### src/rtl/corexy_pkg.sv
// Shared definitions for the CoreXY move planner.
//   STEP_W    : width of the driver's step-count and speed buses
//   SPEED_SAT : speed value used when a scaled half-period overflows STEP_W
//   state_e   : planner sequencing states
package corexy_pkg;

    localparam int                STEP_W    = 32;
    localparam logic [STEP_W-1:0] SPEED_SAT = 32'hFFFF_FFFF;

    typedef enum logic [2:0] {
        IDLE,
        CALC,
        DIV,
        LAUNCH,
        RUN,
        RELEASE
    } state_e;

endpackage

### src/rtl/seq_divider.sv
// Unsigned restoring divider, one quotient bit per clock.
//   start    : load dividend/divisor and begin (ignored fields while busy)
//   dividend : DD_W-bit numerator
//   divisor  : DV_W-bit denominator (caller guarantees nonzero)
//   busy     : division in progress
//   done     : high during the final step; quotient is valid from the next cycle
//   quotient : result clipped to STEP_W bits (SPEED_SAT on overflow)
// A division takes exactly DD_W busy cycles. Requires DD_W > STEP_W.
module seq_divider
    import corexy_pkg::*;
#(
    parameter int DD_W = 41,
    parameter int DV_W = 25
) (
    input  logic              clk,
    input  logic              rst_n,
    input  logic              start,
    input  logic [DD_W-1:0]   dividend,
    input  logic [DV_W-1:0]   divisor,
    output logic              busy,
    output logic              done,
    output logic [STEP_W-1:0] quotient
);

    localparam int               CNT_W    = $clog2(DD_W + 1);
    localparam logic [CNT_W-1:0] CNT_INIT = CNT_W'(DD_W);

    logic [DV_W-1:0]  rem_q, rem_d;
    logic [DV_W-1:0]  dsr_q, dsr_d;
    logic [DD_W-1:0]  quo_q, quo_d;
    logic [CNT_W-1:0] cnt_q, cnt_d;
    logic             busy_q, busy_d;
    logic [DV_W:0]    trial;
    logic [DV_W:0]    diff;

    // quo_q starts as the dividend; its MSB shifts into the partial remainder
    // while quotient bits shift in at the LSB.
    always_comb begin
        rem_d  = rem_q;
        dsr_d  = dsr_q;
        quo_d  = quo_q;
        cnt_d  = cnt_q;
        busy_d = busy_q;
        trial  = {rem_q, quo_q[DD_W-1]};
        diff   = trial - {1'b0, dsr_q};
        if (start) begin
            rem_d  = '0;
            dsr_d  = divisor;
            quo_d  = dividend;
            cnt_d  = CNT_INIT;
            busy_d = 1'b1;
        end else if (busy_q) begin
            // remainder stays below the divisor, so it always fits DV_W bits
            if (trial >= {1'b0, dsr_q}) begin
                rem_d = diff[DV_W-1:0];
                quo_d = {quo_q[DD_W-2:0], 1'b1};
            end else begin
                rem_d = trial[DV_W-1:0];
                quo_d = {quo_q[DD_W-2:0], 1'b0};
            end
            cnt_d = cnt_q - 1'b1;
            if (cnt_q == CNT_W'(1)) begin
                busy_d = 1'b0;
            end
        end
    end

    always_ff @(posedge clk or negedge rst_n) begin
        if (!rst_n) begin
            rem_q  <= '0;
            dsr_q  <= '0;
            quo_q  <= '0;
            cnt_q  <= '0;
            busy_q <= 1'b0;
        end else begin
            rem_q  <= rem_d;
            dsr_q  <= dsr_d;
            quo_q  <= quo_d;
            cnt_q  <= cnt_d;
            busy_q <= busy_d;
        end
    end

    assign busy     = busy_q;
    assign done     = busy_q && (cnt_q == CNT_W'(1));
    assign quotient = (quo_q[DD_W-1:STEP_W] != '0) ? SPEED_SAT : quo_q[STEP_W-1:0];

endmodule

### src/rtl/corexy_move_planner.sv
// CoreXY move planner: turns Cartesian move commands into motor-space step
// counts (A = dx+dy, B = dx-dy), scales the slower motor's half-period so both
// motors finish together, launches the dual-stepper driver and reports the
// outcome.
//   cmd_*               : command handshake (valid/ready), deltas, dominant half-period
//   stepper_step_in_1/2 : motor A/B step counts (two's complement)
//   stepper_speed_1/2   : motor A/B half-periods in clocks
//   start_driving       : level, high while a move is active
//   steppers_driving    : driver busy
//   stepper_step_out_1/2: driver remaining steps
//   move_done           : one-cycle pulse per retired command
//   move_aborted        : with move_done, remaining step magnitude nonzero
//   remaining_1/2       : driver remaining steps captured at retire
module corexy_move_planner
    import corexy_pkg::*;
#(
    parameter int DELTA_W  = 24,
    parameter int PERIOD_W = 16
) (
    input  logic                clk,
    input  logic                rst_n,
    input  logic                cmd_valid,
    output logic                cmd_ready,
    input  logic [DELTA_W-1:0]  cmd_dx,
    input  logic [DELTA_W-1:0]  cmd_dy,
    input  logic [PERIOD_W-1:0] cmd_period,
    output logic [STEP_W-1:0]   stepper_step_in_1,
    output logic [STEP_W-1:0]   stepper_speed_1,
    output logic [STEP_W-1:0]   stepper_step_in_2,
    output logic [STEP_W-1:0]   stepper_speed_2,
    output logic                start_driving,
    input  logic                steppers_driving,
    input  logic [STEP_W-1:0]   stepper_step_out_1,
    input  logic [STEP_W-1:0]   stepper_step_out_2,
    output logic                move_done,
    output logic                move_aborted,
    output logic [STEP_W-1:0]   remaining_1,
    output logic [STEP_W-1:0]   remaining_2
);

    localparam int A_W  = DELTA_W + 1;
    localparam int DD_W = PERIOD_W + DELTA_W + 1;

    state_e                      state_q, state_d;
    logic                        cmd_ready_q, cmd_ready_d;
    logic signed [DELTA_W-1:0]   dx_q, dx_d, dy_q, dy_d;
    logic [PERIOD_W-1:0]         period_q, period_d;
    logic [STEP_W-1:0]           step_1_q, step_1_d, step_2_q, step_2_d;
    logic [STEP_W-1:0]           speed_1_q, speed_1_d, speed_2_q, speed_2_d;
    logic                        sel_1_q, sel_1_d, sel_2_q, sel_2_d;
    logic                        start_q, start_d;
    logic                        done_q, done_d;
    logic                        aborted_q, aborted_d;
    logic [STEP_W-1:0]           rem_1_q, rem_1_d, rem_2_q, rem_2_d;

    logic signed [A_W-1:0]       a, b;
    logic [A_W-1:0]              abs_a, abs_b, dom, oth;
    logic                        a_dom;
    logic [DD_W-1:0]             prod;
    logic                        div_start, div_busy, div_done;
    logic [STEP_W-1:0]           div_quo;

    always_comb begin
        a     = A_W'(dx_q) + A_W'(dy_q);
        b     = A_W'(dx_q) - A_W'(dy_q);
        abs_a = a[A_W-1] ? A_W'(-a) : A_W'(a);
        abs_b = b[A_W-1] ? A_W'(-b) : A_W'(b);
        a_dom = (abs_a >= abs_b);
        dom   = a_dom ? abs_a : abs_b;
        oth   = a_dom ? abs_b : abs_a;
        prod  = DD_W'(period_q) * DD_W'(dom);
    end

    seq_divider #(
        .DD_W (DD_W),
        .DV_W (A_W)
    ) u_div (
        .clk      (clk),
        .rst_n    (rst_n),
        .start    (div_start),
        .dividend (prod),
        .divisor  (oth),
        .busy     (div_busy),
        .done     (div_done),
        .quotient (div_quo)
    );

    always_comb begin
        state_d   = state_q;
        dx_d      = dx_q;
        dy_d      = dy_q;
        period_d  = period_q;
        step_1_d  = step_1_q;
        step_2_d  = step_2_q;
        speed_1_d = speed_1_q;
        speed_2_d = speed_2_q;
        sel_1_d   = sel_1_q;
        sel_2_d   = sel_2_q;
        start_d   = start_q;
        done_d    = 1'b0;
        aborted_d = 1'b0;
        rem_1_d   = rem_1_q;
        rem_2_d   = rem_2_q;
        div_start = 1'b0;
        case (state_q)
            IDLE: begin
                if (cmd_valid && cmd_ready_q) begin
                    dx_d     = cmd_dx;
                    dy_d     = cmd_dy;
                    period_d = (cmd_period == '0) ? PERIOD_W'(1) : cmd_period;
                    state_d  = CALC;
                end
            end
            CALC: begin
                step_1_d = STEP_W'(a);
                step_2_d = STEP_W'(b);
                sel_1_d  = 1'b0;
                sel_2_d  = 1'b0;
                if (dom == '0) begin
                    // the driver ignores zero moves, so retire without launching
                    rem_1_d = '0;
                    rem_2_d = '0;
                    state_d = RELEASE;
                end else if (oth == '0 || oth == dom) begin
                    speed_1_d = STEP_W'(period_q);
                    speed_2_d = STEP_W'(period_q);
                    state_d   = LAUNCH;
                end else begin
                    div_start = 1'b1;
                    if (a_dom) begin
                        speed_1_d = STEP_W'(period_q);
                        sel_2_d   = 1'b1;
                    end else begin
                        speed_2_d = STEP_W'(period_q);
                        sel_1_d   = 1'b1;
                    end
                    state_d = DIV;
                end
            end
            DIV: begin
                if (div_done || !div_busy) begin
                    state_d = LAUNCH;
                end
            end
            LAUNCH: begin
                // hold off while a previous move still keeps the driver busy
                if (!start_q) begin
                    if (!steppers_driving) begin
                        start_d = 1'b1;
                    end
                end else if (steppers_driving) begin
                    state_d = RUN;
                end
            end
            RUN: begin
                if (!steppers_driving) begin
                    rem_1_d = stepper_step_out_1;
                    rem_2_d = stepper_step_out_2;
                    start_d = 1'b0;
                    state_d = RELEASE;
                end
            end
            RELEASE: begin
                // bit 31 is direction only; magnitude decides the abort flag
                done_d    = 1'b1;
                aborted_d = (rem_1_q[STEP_W-2:0] | rem_2_q[STEP_W-2:0]) != '0;
                state_d   = IDLE;
            end
            default: begin
                state_d = IDLE;
            end
        endcase
        cmd_ready_d = (state_d == IDLE);
    end

    always_ff @(posedge clk or negedge rst_n) begin
        if (!rst_n) begin
            state_q     <= IDLE;
            cmd_ready_q <= 1'b0;
            step_1_q    <= '0;
            step_2_q    <= '0;
            speed_1_q   <= '0;
            speed_2_q   <= '0;
            sel_1_q     <= 1'b0;
            sel_2_q     <= 1'b0;
            start_q     <= 1'b0;
            done_q      <= 1'b0;
            aborted_q   <= 1'b0;
            rem_1_q     <= '0;
            rem_2_q     <= '0;
        end else begin
            state_q     <= state_d;
            cmd_ready_q <= cmd_ready_d;
            step_1_q    <= step_1_d;
            step_2_q    <= step_2_d;
            speed_1_q   <= speed_1_d;
            speed_2_q   <= speed_2_d;
            sel_1_q     <= sel_1_d;
            sel_2_q     <= sel_2_d;
            start_q     <= start_d;
            done_q      <= done_d;
            aborted_q   <= aborted_d;
            rem_1_q     <= rem_1_d;
            rem_2_q     <= rem_2_d;
        end
    end

    // Command operands are only read after a transfer has loaded them.
    always_ff @(posedge clk) begin
        dx_q     <= dx_d;
        dy_q     <= dy_d;
        period_q <= period_d;
    end

    assign cmd_ready         = cmd_ready_q;
    assign stepper_step_in_1 = step_1_q;
    assign stepper_step_in_2 = step_2_q;
    // the non-dominant motor takes the divider's scaled half-period
    assign stepper_speed_1   = sel_1_q ? div_quo : speed_1_q;
    assign stepper_speed_2   = sel_2_q ? div_quo : speed_2_q;
    assign start_driving     = start_q;
    assign move_done         = done_q;
    assign move_aborted      = aborted_q;
    assign remaining_1       = rem_1_q;
    assign remaining_2       = rem_2_q;

endmodule

### config.mk
export PLATFORM = ihp-sg13g2
export DESIGN_NAME = corexy_move_planner
export DESIGN_NICKNAME = d
export VERILOG_FILES = /design/src/rtl/corexy_pkg.sv /design/src/rtl/seq_divider.sv /design/src/rtl/corexy_move_planner.sv
export SDC_FILE = /design/constraint.sdc
export NUM_CORES = 2
export LEC_CHECK = 0
export BUFFER_PORTS_ARGS = -buffer_cell sg13g2_buf_1
export CAP_MARGIN = 20
export CORE_UTILIZATION = 65
export DETAILED_ROUTE_END_ITERATION = 8
export PLACE_DENSITY = 0.91
export SLEW_MARGIN = 20
export SYNTH_ARGS = -nofsm -noshare
export SYNTH_HDL_FRONTEND = slang
export SYNTH_HIERARCHICAL = 1
export SYNTH_SLANG_ARGS = --single-unit
### constraint.sdc
create_clock -name clk -period 15.7 [get_ports clk]
set_clock_uncertainty 0.2 [all_clocks]
set_input_delay 0 -clock clk [delete_from_list [all_inputs] [get_ports clk]]
set_output_delay 0 -clock clk [all_outputs]
set_load 0.1 [all_outputs]
### ihp-sg13g2_excerpts/config.mk
# Some lines of ihp-sg13g2/config.mk
# The design's config.mk overrides what is set with ?=.
export DONT_USE_CELLS += \
sg13g2_lgcp_1 \
sg13g2_sighold \
sg13g2_slgcp_1 \
sg13g2_dfrbp_2
export MIN_ROUTING_LAYER    ?= Metal2
export MAX_ROUTING_LAYER    ?= Metal5
### ihp-sg13g2_excerpts/tech.lef
# Some lines of ihp-sg13g2/lef/sg13g2_tech.lef
LAYER Metal1
  TYPE ROUTING ;
  DIRECTION HORIZONTAL ;
  PITCH 0.42 ;
  WIDTH 0.16 ;
END Metal1
LAYER Metal2
  TYPE ROUTING ;
  DIRECTION VERTICAL ;
  PITCH 0.48 ;
  WIDTH 0.20 ;
END Metal2
LAYER Metal3
  TYPE ROUTING ;
  DIRECTION HORIZONTAL ;
  PITCH 0.42 ;
  WIDTH 0.20 ;
END Metal3
LAYER Metal4
  TYPE ROUTING ;
  DIRECTION VERTICAL ;
  PITCH 0.48 ;
  WIDTH 0.20 ;
END Metal4
LAYER Metal5
  TYPE ROUTING ;
  DIRECTION HORIZONTAL ;
  PITCH 0.42 ;
  WIDTH 0.20 ;
END Metal5
# Some lines of ihp-sg13g2/lef/sg13g2_stdcell.lef
SITE CoreSite
  CLASS CORE ;
  SIZE 0.48 BY 3.78 ;
END CoreSite
### ihp-sg13g2_excerpts/setRC.tcl
# Some lines of ihp-sg13g2/setRC.tcl
# kohm/um and pF/um, for estimates until the routed wires are extracted.
set_layer_rc -layer Metal2 -resistance 2.53519E-03 -capacitance 1.69121E-04
set_layer_rc -layer Metal3 -resistance 1.54329E-03 -capacitance 1.82832E-04
set_layer_rc -layer Metal4 -resistance 6.31424E-04 -capacitance 1.66454E-04
set_layer_rc -layer Metal5 -resistance 6.84051E-04 -capacitance 8.57431E-05
set_wire_rc -signal -resistance 2.07259E-03 -capacitance 1.73072E-04
set_wire_rc -clock -resistance 2.48603E-03 -capacitance 1.44812E-04
### ihp-sg13g2_excerpts/cells.lib
/* Parts of the Liberty data used for synthesis and timing (excerpt, values as in the source).
   Cells: for some kinds of gate, the type with the most total area after synthesis. It also covers
   part of the worst setup path after layout. Delay tables are given for some arcs of that path.
   Where several tables fit an arc's edges, the slowest sets its delay; tables that set no delay on
   this path are left out. The other tables are samples, cut to their first index points. Other
   cells, attributes and tables are omitted. */
/* ihp-sg13g2/lib/sg13g2_stdcell_typ_1p20V_25C.lib */
library (sg13g2_stdcell_typ_1p20V_25C) {
  delay_model : table_lookup;
  capacitive_load_unit (1,pf);
  leakage_power_unit : "1pW";
  time_unit : "1ns";
  voltage_unit : "1V";
  nom_temperature : 25;
  nom_voltage : 1.2;
  operating_conditions (sg13g2_stdcell_typ_1p20V_25C) {
    process : 1;
    temperature : 25;
    voltage : 1.2;
  }
  lu_table_template (TIMING_DELAY_7x7ds1) {
    variable_1 : input_net_transition;
    variable_2 : total_output_net_capacitance;
  }
  power_lut_template (passive_POWER_7x1ds1) {
    variable_1 : input_transition_time;
  }
  cell (sg13g2_a21o_2) {
    area : 14.5152;
    pin (X) {
      direction : "output";
      function : "((A1*A2)+B1)";
      timing () {
        related_pin : "A2";
        timing_sense : positive_unate;
        timing_type : combinational;
        when : "!B1";
        cell_rise (TIMING_DELAY_7x7ds1) {
          index_1 ("0.0186, 0.0966, 0.174, 0.3294, 0.6408, 1.263, 2.5074");
          index_2 ("0.001, 0.0468, 0.078, 0.1296, 0.216, 0.36, 0.6");
          values ( \
            "0.0900747, 0.167416, 0.211549, 0.283616, 0.403707, 0.603208, 0.934935", \
            "0.124156, 0.202096, 0.246234, 0.318293, 0.438209, 0.637695, 0.969691", \
            "0.149722, 0.229063, 0.273381, 0.345436, 0.465369, 0.66495, 0.996824", \
            "0.188454, 0.271042, 0.315094, 0.387195, 0.507055, 0.706463, 1.0386", \
            "0.245533, 0.334261, 0.378575, 0.450272, 0.570085, 0.769418, 1.10161", \
            "0.321702, 0.424072, 0.469333, 0.54099, 0.65999, 0.859163, 1.19016", \
            "0.418851, 0.542019, 0.590278, 0.66265, 0.783008, 0.982274, 1.31298" \
          );
        }
      }
    }
    pin (A1) {
      direction : "input";
      capacitance : 0.00289873;
    }
    pin (A2) {
      direction : "input";
      capacitance : 0.00289238;
    }
    pin (B1) {
      direction : "input";
      capacitance : 0.00274853;
    }
  }
  cell (sg13g2_dfrbpq_1) {
    area : 48.9888;
    cell_leakage_power : 510.516;
    pin (Q) {
      direction : "output";
      function : "IQ";
    }
    pin (CLK) {
      direction : "input";
      capacitance : 0.00276968;
      internal_power () {
        rise_power (passive_POWER_7x1ds1) {
          index_1 ("0.0186, 0.0966");
          values ( \
            "0.0110468, 0.0106605" \
          );
        }
      }
    }
    pin (D) {
      direction : "input";
      capacitance : 0.00141962;
    }
    pin (RESET_B) {
      direction : "input";
      capacitance : 0.00508666;
    }
    ff (IQ,IQN) {
      clear : "RESET_B'";
      clocked_on : "CLK";
      next_state : "D";
    }
  }
  cell (sg13g2_mux2_1) {
    area : 18.144;
    cell_leakage_power : 246.339;
    pin (X) {
      direction : "output";
      function : "(!S*A0)+(S*A1)";
      timing () {
        related_pin : "S";
        timing_sense : negative_unate;
        timing_type : combinational;
        when : "(A0 * !A1)";
        cell_fall (TIMING_DELAY_7x7ds1) {
          index_1 ("0.0186, 0.0966, 0.174, 0.3294, 0.6408, 1.263, 2.5074");
          index_2 ("0.001, 0.0234, 0.039, 0.0648, 0.108, 0.18, 0.3");
          values ( \
            "0.138607, 0.204684, 0.240811, 0.299048, 0.395457, 0.555442, 0.821987", \
            "0.171992, 0.237997, 0.274246, 0.332492, 0.428918, 0.58914, 0.855724", \
            "0.193266, 0.259153, 0.295551, 0.353757, 0.450214, 0.610351, 0.876965", \
            "0.223782, 0.289763, 0.326061, 0.384371, 0.480781, 0.640974, 0.90745", \
            "0.268417, 0.334422, 0.370815, 0.429111, 0.525507, 0.685743, 0.952196", \
            "0.330238, 0.396961, 0.433315, 0.491585, 0.588106, 0.748273, 1.01484", \
            "0.412935, 0.481315, 0.517845, 0.576458, 0.672935, 0.833431, 1.0999" \
          );
        }
      }
    }
    pin (A0) {
      direction : "input";
      capacitance : 0.00278055;
    }
    pin (A1) {
      direction : "input";
      capacitance : 0.00288461;
    }
    pin (S) {
      direction : "input";
      capacitance : 0.00505031;
    }
  }
  cell (sg13g2_nand2_1) {
    area : 7.2576;
    cell_leakage_power : 81.2456;
    pin (Y) {
      direction : "output";
      function : "!(A*B)";
    }
    pin (A) {
      direction : "input";
      capacitance : 0.00288593;
    }
    pin (B) {
      direction : "input";
      capacitance : 0.00297812;
    }
  }
  cell (sg13g2_nand4_1) {
    area : 10.8864;
    pin (Y) {
      direction : "output";
      function : "!(A*B*C*D)";
      timing () {
        related_pin : "C";
        timing_sense : negative_unate;
        timing_type : combinational;
        cell_fall (TIMING_DELAY_7x7ds1) {
          index_1 ("0.0186, 0.0966, 0.174, 0.3294, 0.6408, 1.263, 2.5074");
          index_2 ("0.001, 0.0234, 0.039, 0.0648, 0.108, 0.18, 0.3");
          values ( \
            "0.0791897, 0.257114, 0.379621, 0.581898, 0.920276, 1.48483, 2.42468", \
            "0.10484, 0.287102, 0.410026, 0.612881, 0.951772, 1.51633, 2.45636", \
            "0.122763, 0.31317, 0.436788, 0.639716, 0.978718, 1.5433, 2.48382", \
            "0.149237, 0.359991, 0.487556, 0.692292, 1.03187, 1.59691, 2.53813", \
            "0.184844, 0.43981, 0.57861, 0.793643, 1.13878, 1.70466, 2.64554", \
            "0.231357, 0.56474, 0.728882, 0.968928, 1.3381, 1.91894, 2.86522", \
            "0.305536, 0.750595, 0.96008, 1.24848, 1.67121, 2.30329, 3.28792" \
          );
        }
      }
    }
    pin (A) {
      direction : "input";
      capacitance : 0.00287103;
    }
    pin (B) {
      direction : "input";
      capacitance : 0.00301034;
    }
    pin (C) {
      direction : "input";
      capacitance : 0.00302907;
    }
    pin (D) {
      direction : "input";
      capacitance : 0.00299934;
    }
  }
  cell (sg13g2_o21ai_1) {
    area : 9.072;
    cell_leakage_power : 126.64;
    pin (Y) {
      direction : "output";
      function : "!((A1+A2)*B1)";
    }
    pin (A1) {
      direction : "input";
      capacitance : 0.00337155;
    }
    pin (A2) {
      direction : "input";
      capacitance : 0.0033406;
    }
    pin (B1) {
      direction : "input";
      capacitance : 0.00320963;
    }
  }
  cell (sg13g2_xnor2_1) {
    area : 14.5152;
    cell_leakage_power : 194.767;
    pin (Y) {
      direction : "output";
      function : "!(A^B)";
    }
    pin (A) {
      direction : "input";
      capacitance : 0.00562179;
    }
    pin (B) {
      direction : "input";
      capacitance : 0.00508831;
    }
  }
}
# Word level (Yosys, flattened, before mapping)
# Cells that the tools add are included.
# totals
inputBits	132
word_cells	113
out_inout_bits	196
regBits	349
# classes
reduce_logical	21
n_eq_ne	10
mul	1
n_mux	50
bitwise	2
n_addsub	6
magnitude_cmp	2
# ops
op	count
two-way mux 32 bit	10
two-way mux 25 bit	7
case mux 32 bit (2 select lines)	2
two-way mux 41 bit	2
logical NOT 25 bit	2
negator 25 bit	2
multiplier 16 x 25 -> 41 bit	1
bitwise OR 31 bit	1
nonzero test 31 bit	1
>= comparator 26 x 25 -> 1 bit	1
adder 24 x 24 -> 25 bit	1
== test 25 bit	1
>= comparator 25 bit	1
subtractor 24 x 24 -> 25 bit	1
subtractor 25 bit	1
two-way mux 1 bit	19
two-way mux 3 bit	6
logical NOT 16 bit	1
case mux 3 bit (5 select lines)	1
two-way mux 6 bit	2
AND reduction 3 bit	3
nonzero test 9 bit	1
nonzero test 2 bit	4
== test 3 x 2 -> 1 bit (second input constant)	2
other kinds (13)	19

# Longest topological paths before layout
# depth
word_depth	11
mapped_depth	71
mapped_depth_nobuf	49

# Cells and area by module
# Netlist, hierarchy kept.
# by_module_without_submodules
mod	instances	cells_per_inst	area_per_inst_um2
corexy_move_planner	1	5387	63407.6
seq_divider	1	747	11069.5

# Least setup slack after synthesis
# Ideal clock, no wire load.
# synth_path
path_kind	flip-flop to flip-flop
start	reg dy_q[0]
end	reg u_div.quo_q[38]
stages_incl_launch_ff	64
slack_ns	7.926
n_path_buf	15
arrival_time_ns	7.446
setup_time_ns	0.128
period_less_slack_ns	7.774
path_cell_list	dfrbpq_1 -> buf_8 -> buf_16 -> and2_1 -> buf_4 -> a221oi_1 -> a221oi_1 -> buf_2 -> mux2_1 -> nor2_1 -> nand4_1 -> buf_4 -> nor4_2 -> and4_1 -> buf_2 -> nand2_2 -> buf_8 -> o21ai_1 -> [... 28 more ...] -> o21ai_1 -> a21o_2 -> nand3_1 -> o21ai_1 -> buf_4 -> a21o_2 -> buf_8 -> a21oi_2 -> o21ai_1 -> a22oi_1 -> a21oi_2 -> nor4_2 -> o21ai_1 -> a221oi_1 -> o21ai_1 -> xnor2_1 -> nand2_1 -> o21ai_1
# synth_rtl
element	line_no	source
start, declared	corexy_move_planner.sv:46	logic signed [DELTA_W-1:0] dx_q, dx_d, dy_q, dy_d;
start signal, assigned	corexy_move_planner.sv:211	dy_q <= dy_d;
adder 24 x 24 -> 25 bit or subtractor 24 x 24 -> 25 bit (tied branches)	corexy_move_planner.sv:64, corexy_move_planner.sv:65	
negator 25 bit, on equally long branches	corexy_move_planner.sv:66, corexy_move_planner.sv:67	
two-way mux 25 bit, on equally long branches	corexy_move_planner.sv:66, corexy_move_planner.sv:67	
>= comparator 25 bit	corexy_move_planner.sv:68	a_dom = (abs_a >= abs_b);
two-way mux 25 bit (*)	corexy_move_planner.sv:69	dom = a_dom ? abs_a : abs_b;
multiplier 16 x 25 -> 41 bit (*)	corexy_move_planner.sv:71	prod = DD_W'(period_q) * DD_W'(dom);
via prod[38]	corexy_move_planner.sv:59	logic [DD_W-1:0] prod;
two-way mux 41 bit (*)	seq_divider.sv:46	if (start) begin
end signal, assigned	seq_divider.sv:78	quo_q <= quo_d;
end, declared	seq_divider.sv:30	logic [DD_W-1:0] quo_q, quo_d;
# Mark *: on every way through the listed nets, which the timed path passes. The rest lies on a longest branch.
# A chain may end at the register's enable or synchronous reset.

# Worst setup path in the final report
# layout_path
start	reg dy_q[2]
end	reg u_div.quo_q[38]
# The elaborated chain is that of the path after synthesis.

# Use of the excerpt's cells after synthesis
# synth_cell_usage
cell_type	count	area_um2
dfrbpq_1	316	15480.5
xnor2_1	592	8593.0
nand2_1	1019	7395.5
o21ai_1	588	5334.3
mux2_1	252	4572.3
nand4_1	77	838.3
a21o_2	4	58.1
other types (40)	3286	32205.3
total	6134	74477.2

# Slew, load and delay along the final worst setup path
# Extracted parasitics: loads include the wires, and delays are computed at the effective capacitance, not at the whole load.
# layout_launch
path_kind	flip-flop to flip-flop
launch_clock_arrival_ns	0.2882
# layout_path_arcs
cell_type	arc	edge_in_out	input_wire_delay_ns	input_slew_ns	fanout	output_load_pF	arc_delay_ns	out_arrival_ns
dfrbpq_1	CLK -> Q	rise -> rise	0.0000	0.0264	7	0.0351	0.2574	0.5455
xor2_1	A -> X	rise -> rise	0.0006	0.1475	7	0.0450	0.3822	0.9284
inv_1	A -> Y	rise -> fall	0.0010	0.3896	4	0.0215	0.2046	1.1340
a221oi_1	A1 -> Y	fall -> rise	0.0002	0.1664	7	0.0424	0.5261	1.6602
mux2_1	S -> X	rise -> fall	0.0013	0.5751	1	0.0038	0.2673	1.9289
nor2_1	A -> Y	fall -> rise	0.0000	0.0421	5	0.0298	0.2191	2.1480
nand4_1	C -> Y	rise -> fall	0.0003	0.2566	6	0.0260	0.3588	2.5071
nor4_2	A -> Y	fall -> rise	0.0002	0.3316	6	0.0266	0.3382	2.8455
and4_1	B -> X	rise -> rise	0.0004	0.2940	3	0.0146	0.2616	3.1075
nand2_2	B -> Y	rise -> fall	0.0001	0.0858	7	0.0320	0.1286	3.2361
nor4_1	A -> Y	fall -> rise	0.0010	0.1628	6	0.0472	0.7043	3.9414
or4_1	D -> X	rise -> rise	0.0006	0.8168	2	0.0101	0.2457	4.1878
[... 29 more ...]	-	-	-	-	-	-	-	-
a21o_2	A2 -> X	rise -> rise	0.0002	0.1778	3	0.0171	0.1785	9.6266
a21oi_2	A1 -> Y	rise -> fall	0.0002	0.0528	1	0.0038	0.0545	9.6813
o21ai_1	A2 -> Y	fall -> rise	0.0000	0.0756	1	0.0053	0.1114	9.7927
a22oi_1	B1 -> Y	rise -> fall	0.0001	0.0953	2	0.0109	0.1109	9.9037
a21oi_2	A2 -> Y	fall -> rise	0.0001	0.1035	2	0.0130	0.1170	10.0208
nor4_2	A -> Y	rise -> fall	0.0002	0.0824	1	0.0045	0.0605	10.0815
o21ai_1	A1 -> Y	fall -> rise	0.0000	0.0393	2	0.0074	0.1195	10.2010
a221oi_1	A1 -> Y	rise -> fall	0.0000	0.1069	1	0.0039	0.1048	10.3058
o21ai_1	A2 -> Y	fall -> rise	0.0000	0.1399	1	0.0068	0.1442	10.4501
xnor2_1	A -> Y	rise -> rise	0.0001	0.1153	1	0.0036	0.1171	10.5673
nand2_1	B -> Y	rise -> fall	0.0000	0.0728	1	0.0058	0.0738	10.6411
o21ai_1	B1 -> Y	fall -> rise	0.0001	0.0632	1	0.0039	0.0514	10.6926
# layout_path_end
arrival_time_ns	10.6927
required_ns	15.6481
slack_ns	4.9554

==> key figures <==
Outcome
  – Status: complete, no violations

Final layout
  – Ant diodes: 0
  – Share of layout cells above drive strength 1: 1.671%
  – Area Growth Syn to Fin: 6.879%
  – Util after Layout: 70.02%
  – Final Instance Area: 79610 µm²
  – Fillers: 5234
  – Multi-input gate area: 51820 µm²
  – Reg area: 15480 µm²
  – Fin nets: 6656

Route
  – Metal3 wire length: 83950 µm
  – Wire length per cell: 30.95 µm
  – Max layer used: Metal5
  – First drt pass iteration count: 6
  – Avg Vias per Cell: 7.198
  – Starting DRT DRC Count: 5161
  – Routed Metal4 length: 29700 µm
  – DRC violations left: 0
  – Final wirelength: 201900 µm
  – Post-route antenna net violation count: 0
  – Vias: 46960
  – WL Metal2: 85940 µm

GRT
  – Largest net degree at the start of global routing: 9
  – Initial antenna violation count: 0
  – First-pass GRT wire length: 303200 µm
  – GRT Util Overall: 18.20%
  – Vias in the first global route: 42730
  – Grt ovf: 0

Synth
  – Mean Syn Cell Area: 12.14 µm²
  – Synth Instances: 6134
  – Mapped Area: 74480 µm²
  – Post-synthesis sequential area ratio: 20.79%
  – Ys Warns: 4
  – Most used DFF post-synth: dfrbpq_1
  – Synthesis-stage register bit count: 316
  – Count of cell types in the netlist: 47

Clocking
  – CTS Buf Count: 49
  – Root Buffer Master: buf_16
  – CTS resizes: 0
  – H-tree depth: 3
  – Clock buffer depth: 3
  – Worst skew pair latency: 0.29 ns
  – CTS sink cnt: 316
  – CTS clk-pin slew, worst paths: 0.03 ns
  – TritonCTS clock tree: done

Placed design
  – Port-buffer cells: 327
  – Sum of net half-perimeters after detailed placement: 149600 µm
  – Post-DP Area: 74190 µm²
  – Gpl congestion: 0.6091

STA
  – Final Setup Violations: 0
  – Worst-Margin Slew: 0.8168 ns
  – Setup TNS: 0 ns
  – Max Slew Vio Count: 0
  – Slew HR: 67.42%
  – Min Clock Period, post-route: 10.74 ns
  – Pins over their fanout limit: 0
  – Final period util: 68.44%
  – Unrepaired setup endpoints after global routing: false
  – Final Hold Viols: 0
  – Fin Hold WS: 0.06329 ns
  – Fmax: 93.07 MHz

Die
  – Rows: 89
  – Die height: 373.5 µm
  – Die Width: 373.5 µm
  – Initial core utilization: 65.52%
  – I/O pins: 328
  – Full die area: 139500 µm²
  – Core area: 113700 µm²
  – # Taps: 0

Critical path
  – Worst Path Max Fanout: 8
  – Worst setup SP type: flop
  – Slowest-stage cell, CP: nor4_1
  – Critical Path AT: 10.69 ns
  – Worst Setup End Kind: flop
  – Most frequent CP cell: o21ai_1
  – CP Data Required Time: 15.65 ns
  – Critical path class: flop to flop
  – Largest stage delay, worst path: 0.70 ns

Flow run
  – Max_cap viols: 0

Worst hold path
  – Worst hold path type: input pin to flop
cell type report:
| class | count | area share, % |
|---|---|---|
| multi-input cells | 4974 | 65.09 |
| repair buffers | 959 | 10.97 |
| inverters | 158 | 1.089 |
| tie cells | 66 | 0.6017 |
| flip-flops and latches | 316 | 19.45 |
| clock buffers | 49 | 2.792 |
| clock inverters | 1 | 0.01368 |
cell families after synthesis:
| family | Yosys count | synth area share (%) |
|---|---|---|
| AOI/OAI and AO/OA | 1384 | 18.86 |
| xor gates and xnor gates | 787 | 15.34 |
| buffers and inverters | 842 | 9.628 |
| DFF | 316 | 20.79 |
| muxes | 260 | 6.451 |
| other | 2 | 0.01949 |
| and+or+nand+nor | 2543 | 28.92 |
cell usage after synthesis (64+ instances only):
cell      number  area share [%]
nand4_1       77             1.1
a22oi_1      105             1.5
nor4_1        64            0.94
xnor2_1      592              12
a221oi_1     104             2.0
o21ai_1      588             7.2
xor2_1       195             3.8
mux2_1       252             6.1
inv_1        156             1.1
a21o_1       171             2.9
a21oi_1      394             4.8
buf_2        119             1.4
nand3_1      164             2.0
dfrbpq_1     316              21
nand2b_1     124             1.5
and2_1       194             2.4
nor2_1       413             4.0
nor2b_1       91             1.1
or2_1        102             1.2
buf_1        483             4.7
nand2_1     1019             9.9
nor3_1       110             1.3
stage by stage:
step | setup WS (ns) | instances
floorplan | 7.926 | 6198
global placement | 5.838 | 6278
detailed placement | 5.376 | 6278
CTS | 5.395 | 6522
global route | 4.287 | 6523
finish | 4.955 | 6523
final timing paths:
kind,start,end,slack [ns],depth (start not counted)
max,dy_q[2],u_div/quo_q[38],4.96,52
min,cmd_dx[6],dx_q[6],0.06,3
max reg2reg,dy_q[2],u_div/quo_q[38],4.96,52
min reg2reg,stepper_step_in_2[2],stepper_step_in_2[2],0.08,2
max in group asynchronous,rst_n,speed_1_q[15],13.34,9
min in group asynchronous,rst_n,stepper_step_in_1[5],0.25,2
worst max-delay path: cells and delay by family, from the launching register on:
kind | cells | cell delay, ns
AO/OA/AOI/OAI | 24 | 3.81
AND/OR/NAND/NOR | 16 | 3.56
buffers and inverters | 6 | 1.29
XOR/XNOR | 4 | 0.91
multiplexers | 2 | 0.56
flip-flops | 1 | 0.26
flip-flops by register name, summed over array words and instances (netlist names), 3 cells and up:
signal             count
u_div/rem_q           25
remaining_2           32
stepper_step_in_2     24
dx_q                  24
u_div/cnt_q            6
state_q                3
speed_2_q             16
dy_q                  24
remaining_1           32
u_div/dsr_q           25
u_div/quo_q           41
stepper_step_in_1     25
period_q              16
speed_1_q             16
timing repair:
item,in CTS,in global routing
setup buffers,0,0
endpoints found under the hold margin,136,1
hold buffers,194,1
setup endpoints to repair,0,0
cell usage in the layout (no fill, tap or decap), drive strengths merged:
master / n
a21o: 175
and3: 35
nand2: 1028
buf: 813
and4: 24
or3: 51
a221oi: 104
nand3b: 32
nor2: 414
nand3: 164
tiehi: 64
dfrbpq: 316
inv: 159
and2: 195
nor4: 70
or2: 102
tielo: 2
o21ai: 588
xnor2: 592
or4: 17
mux2: 256
xor2: 195
nand2b: 125
nor3: 116
a22oi: 105
mux4: 4
nor2b: 93
a21oi: 412
nand4: 77
dlygate4sd3: 195
metal layers:
layer   GRT usage (%)  up-vias
Metal5         0.3516        -
Metal4          4.321      213
Metal3          27.31     3905
Metal2          42.60    21360
Metal1              -    21480
Power is left out: the tool's default activity adds up to more than one toggle a clock period on the data nets, which glitch-free logic cannot reach.
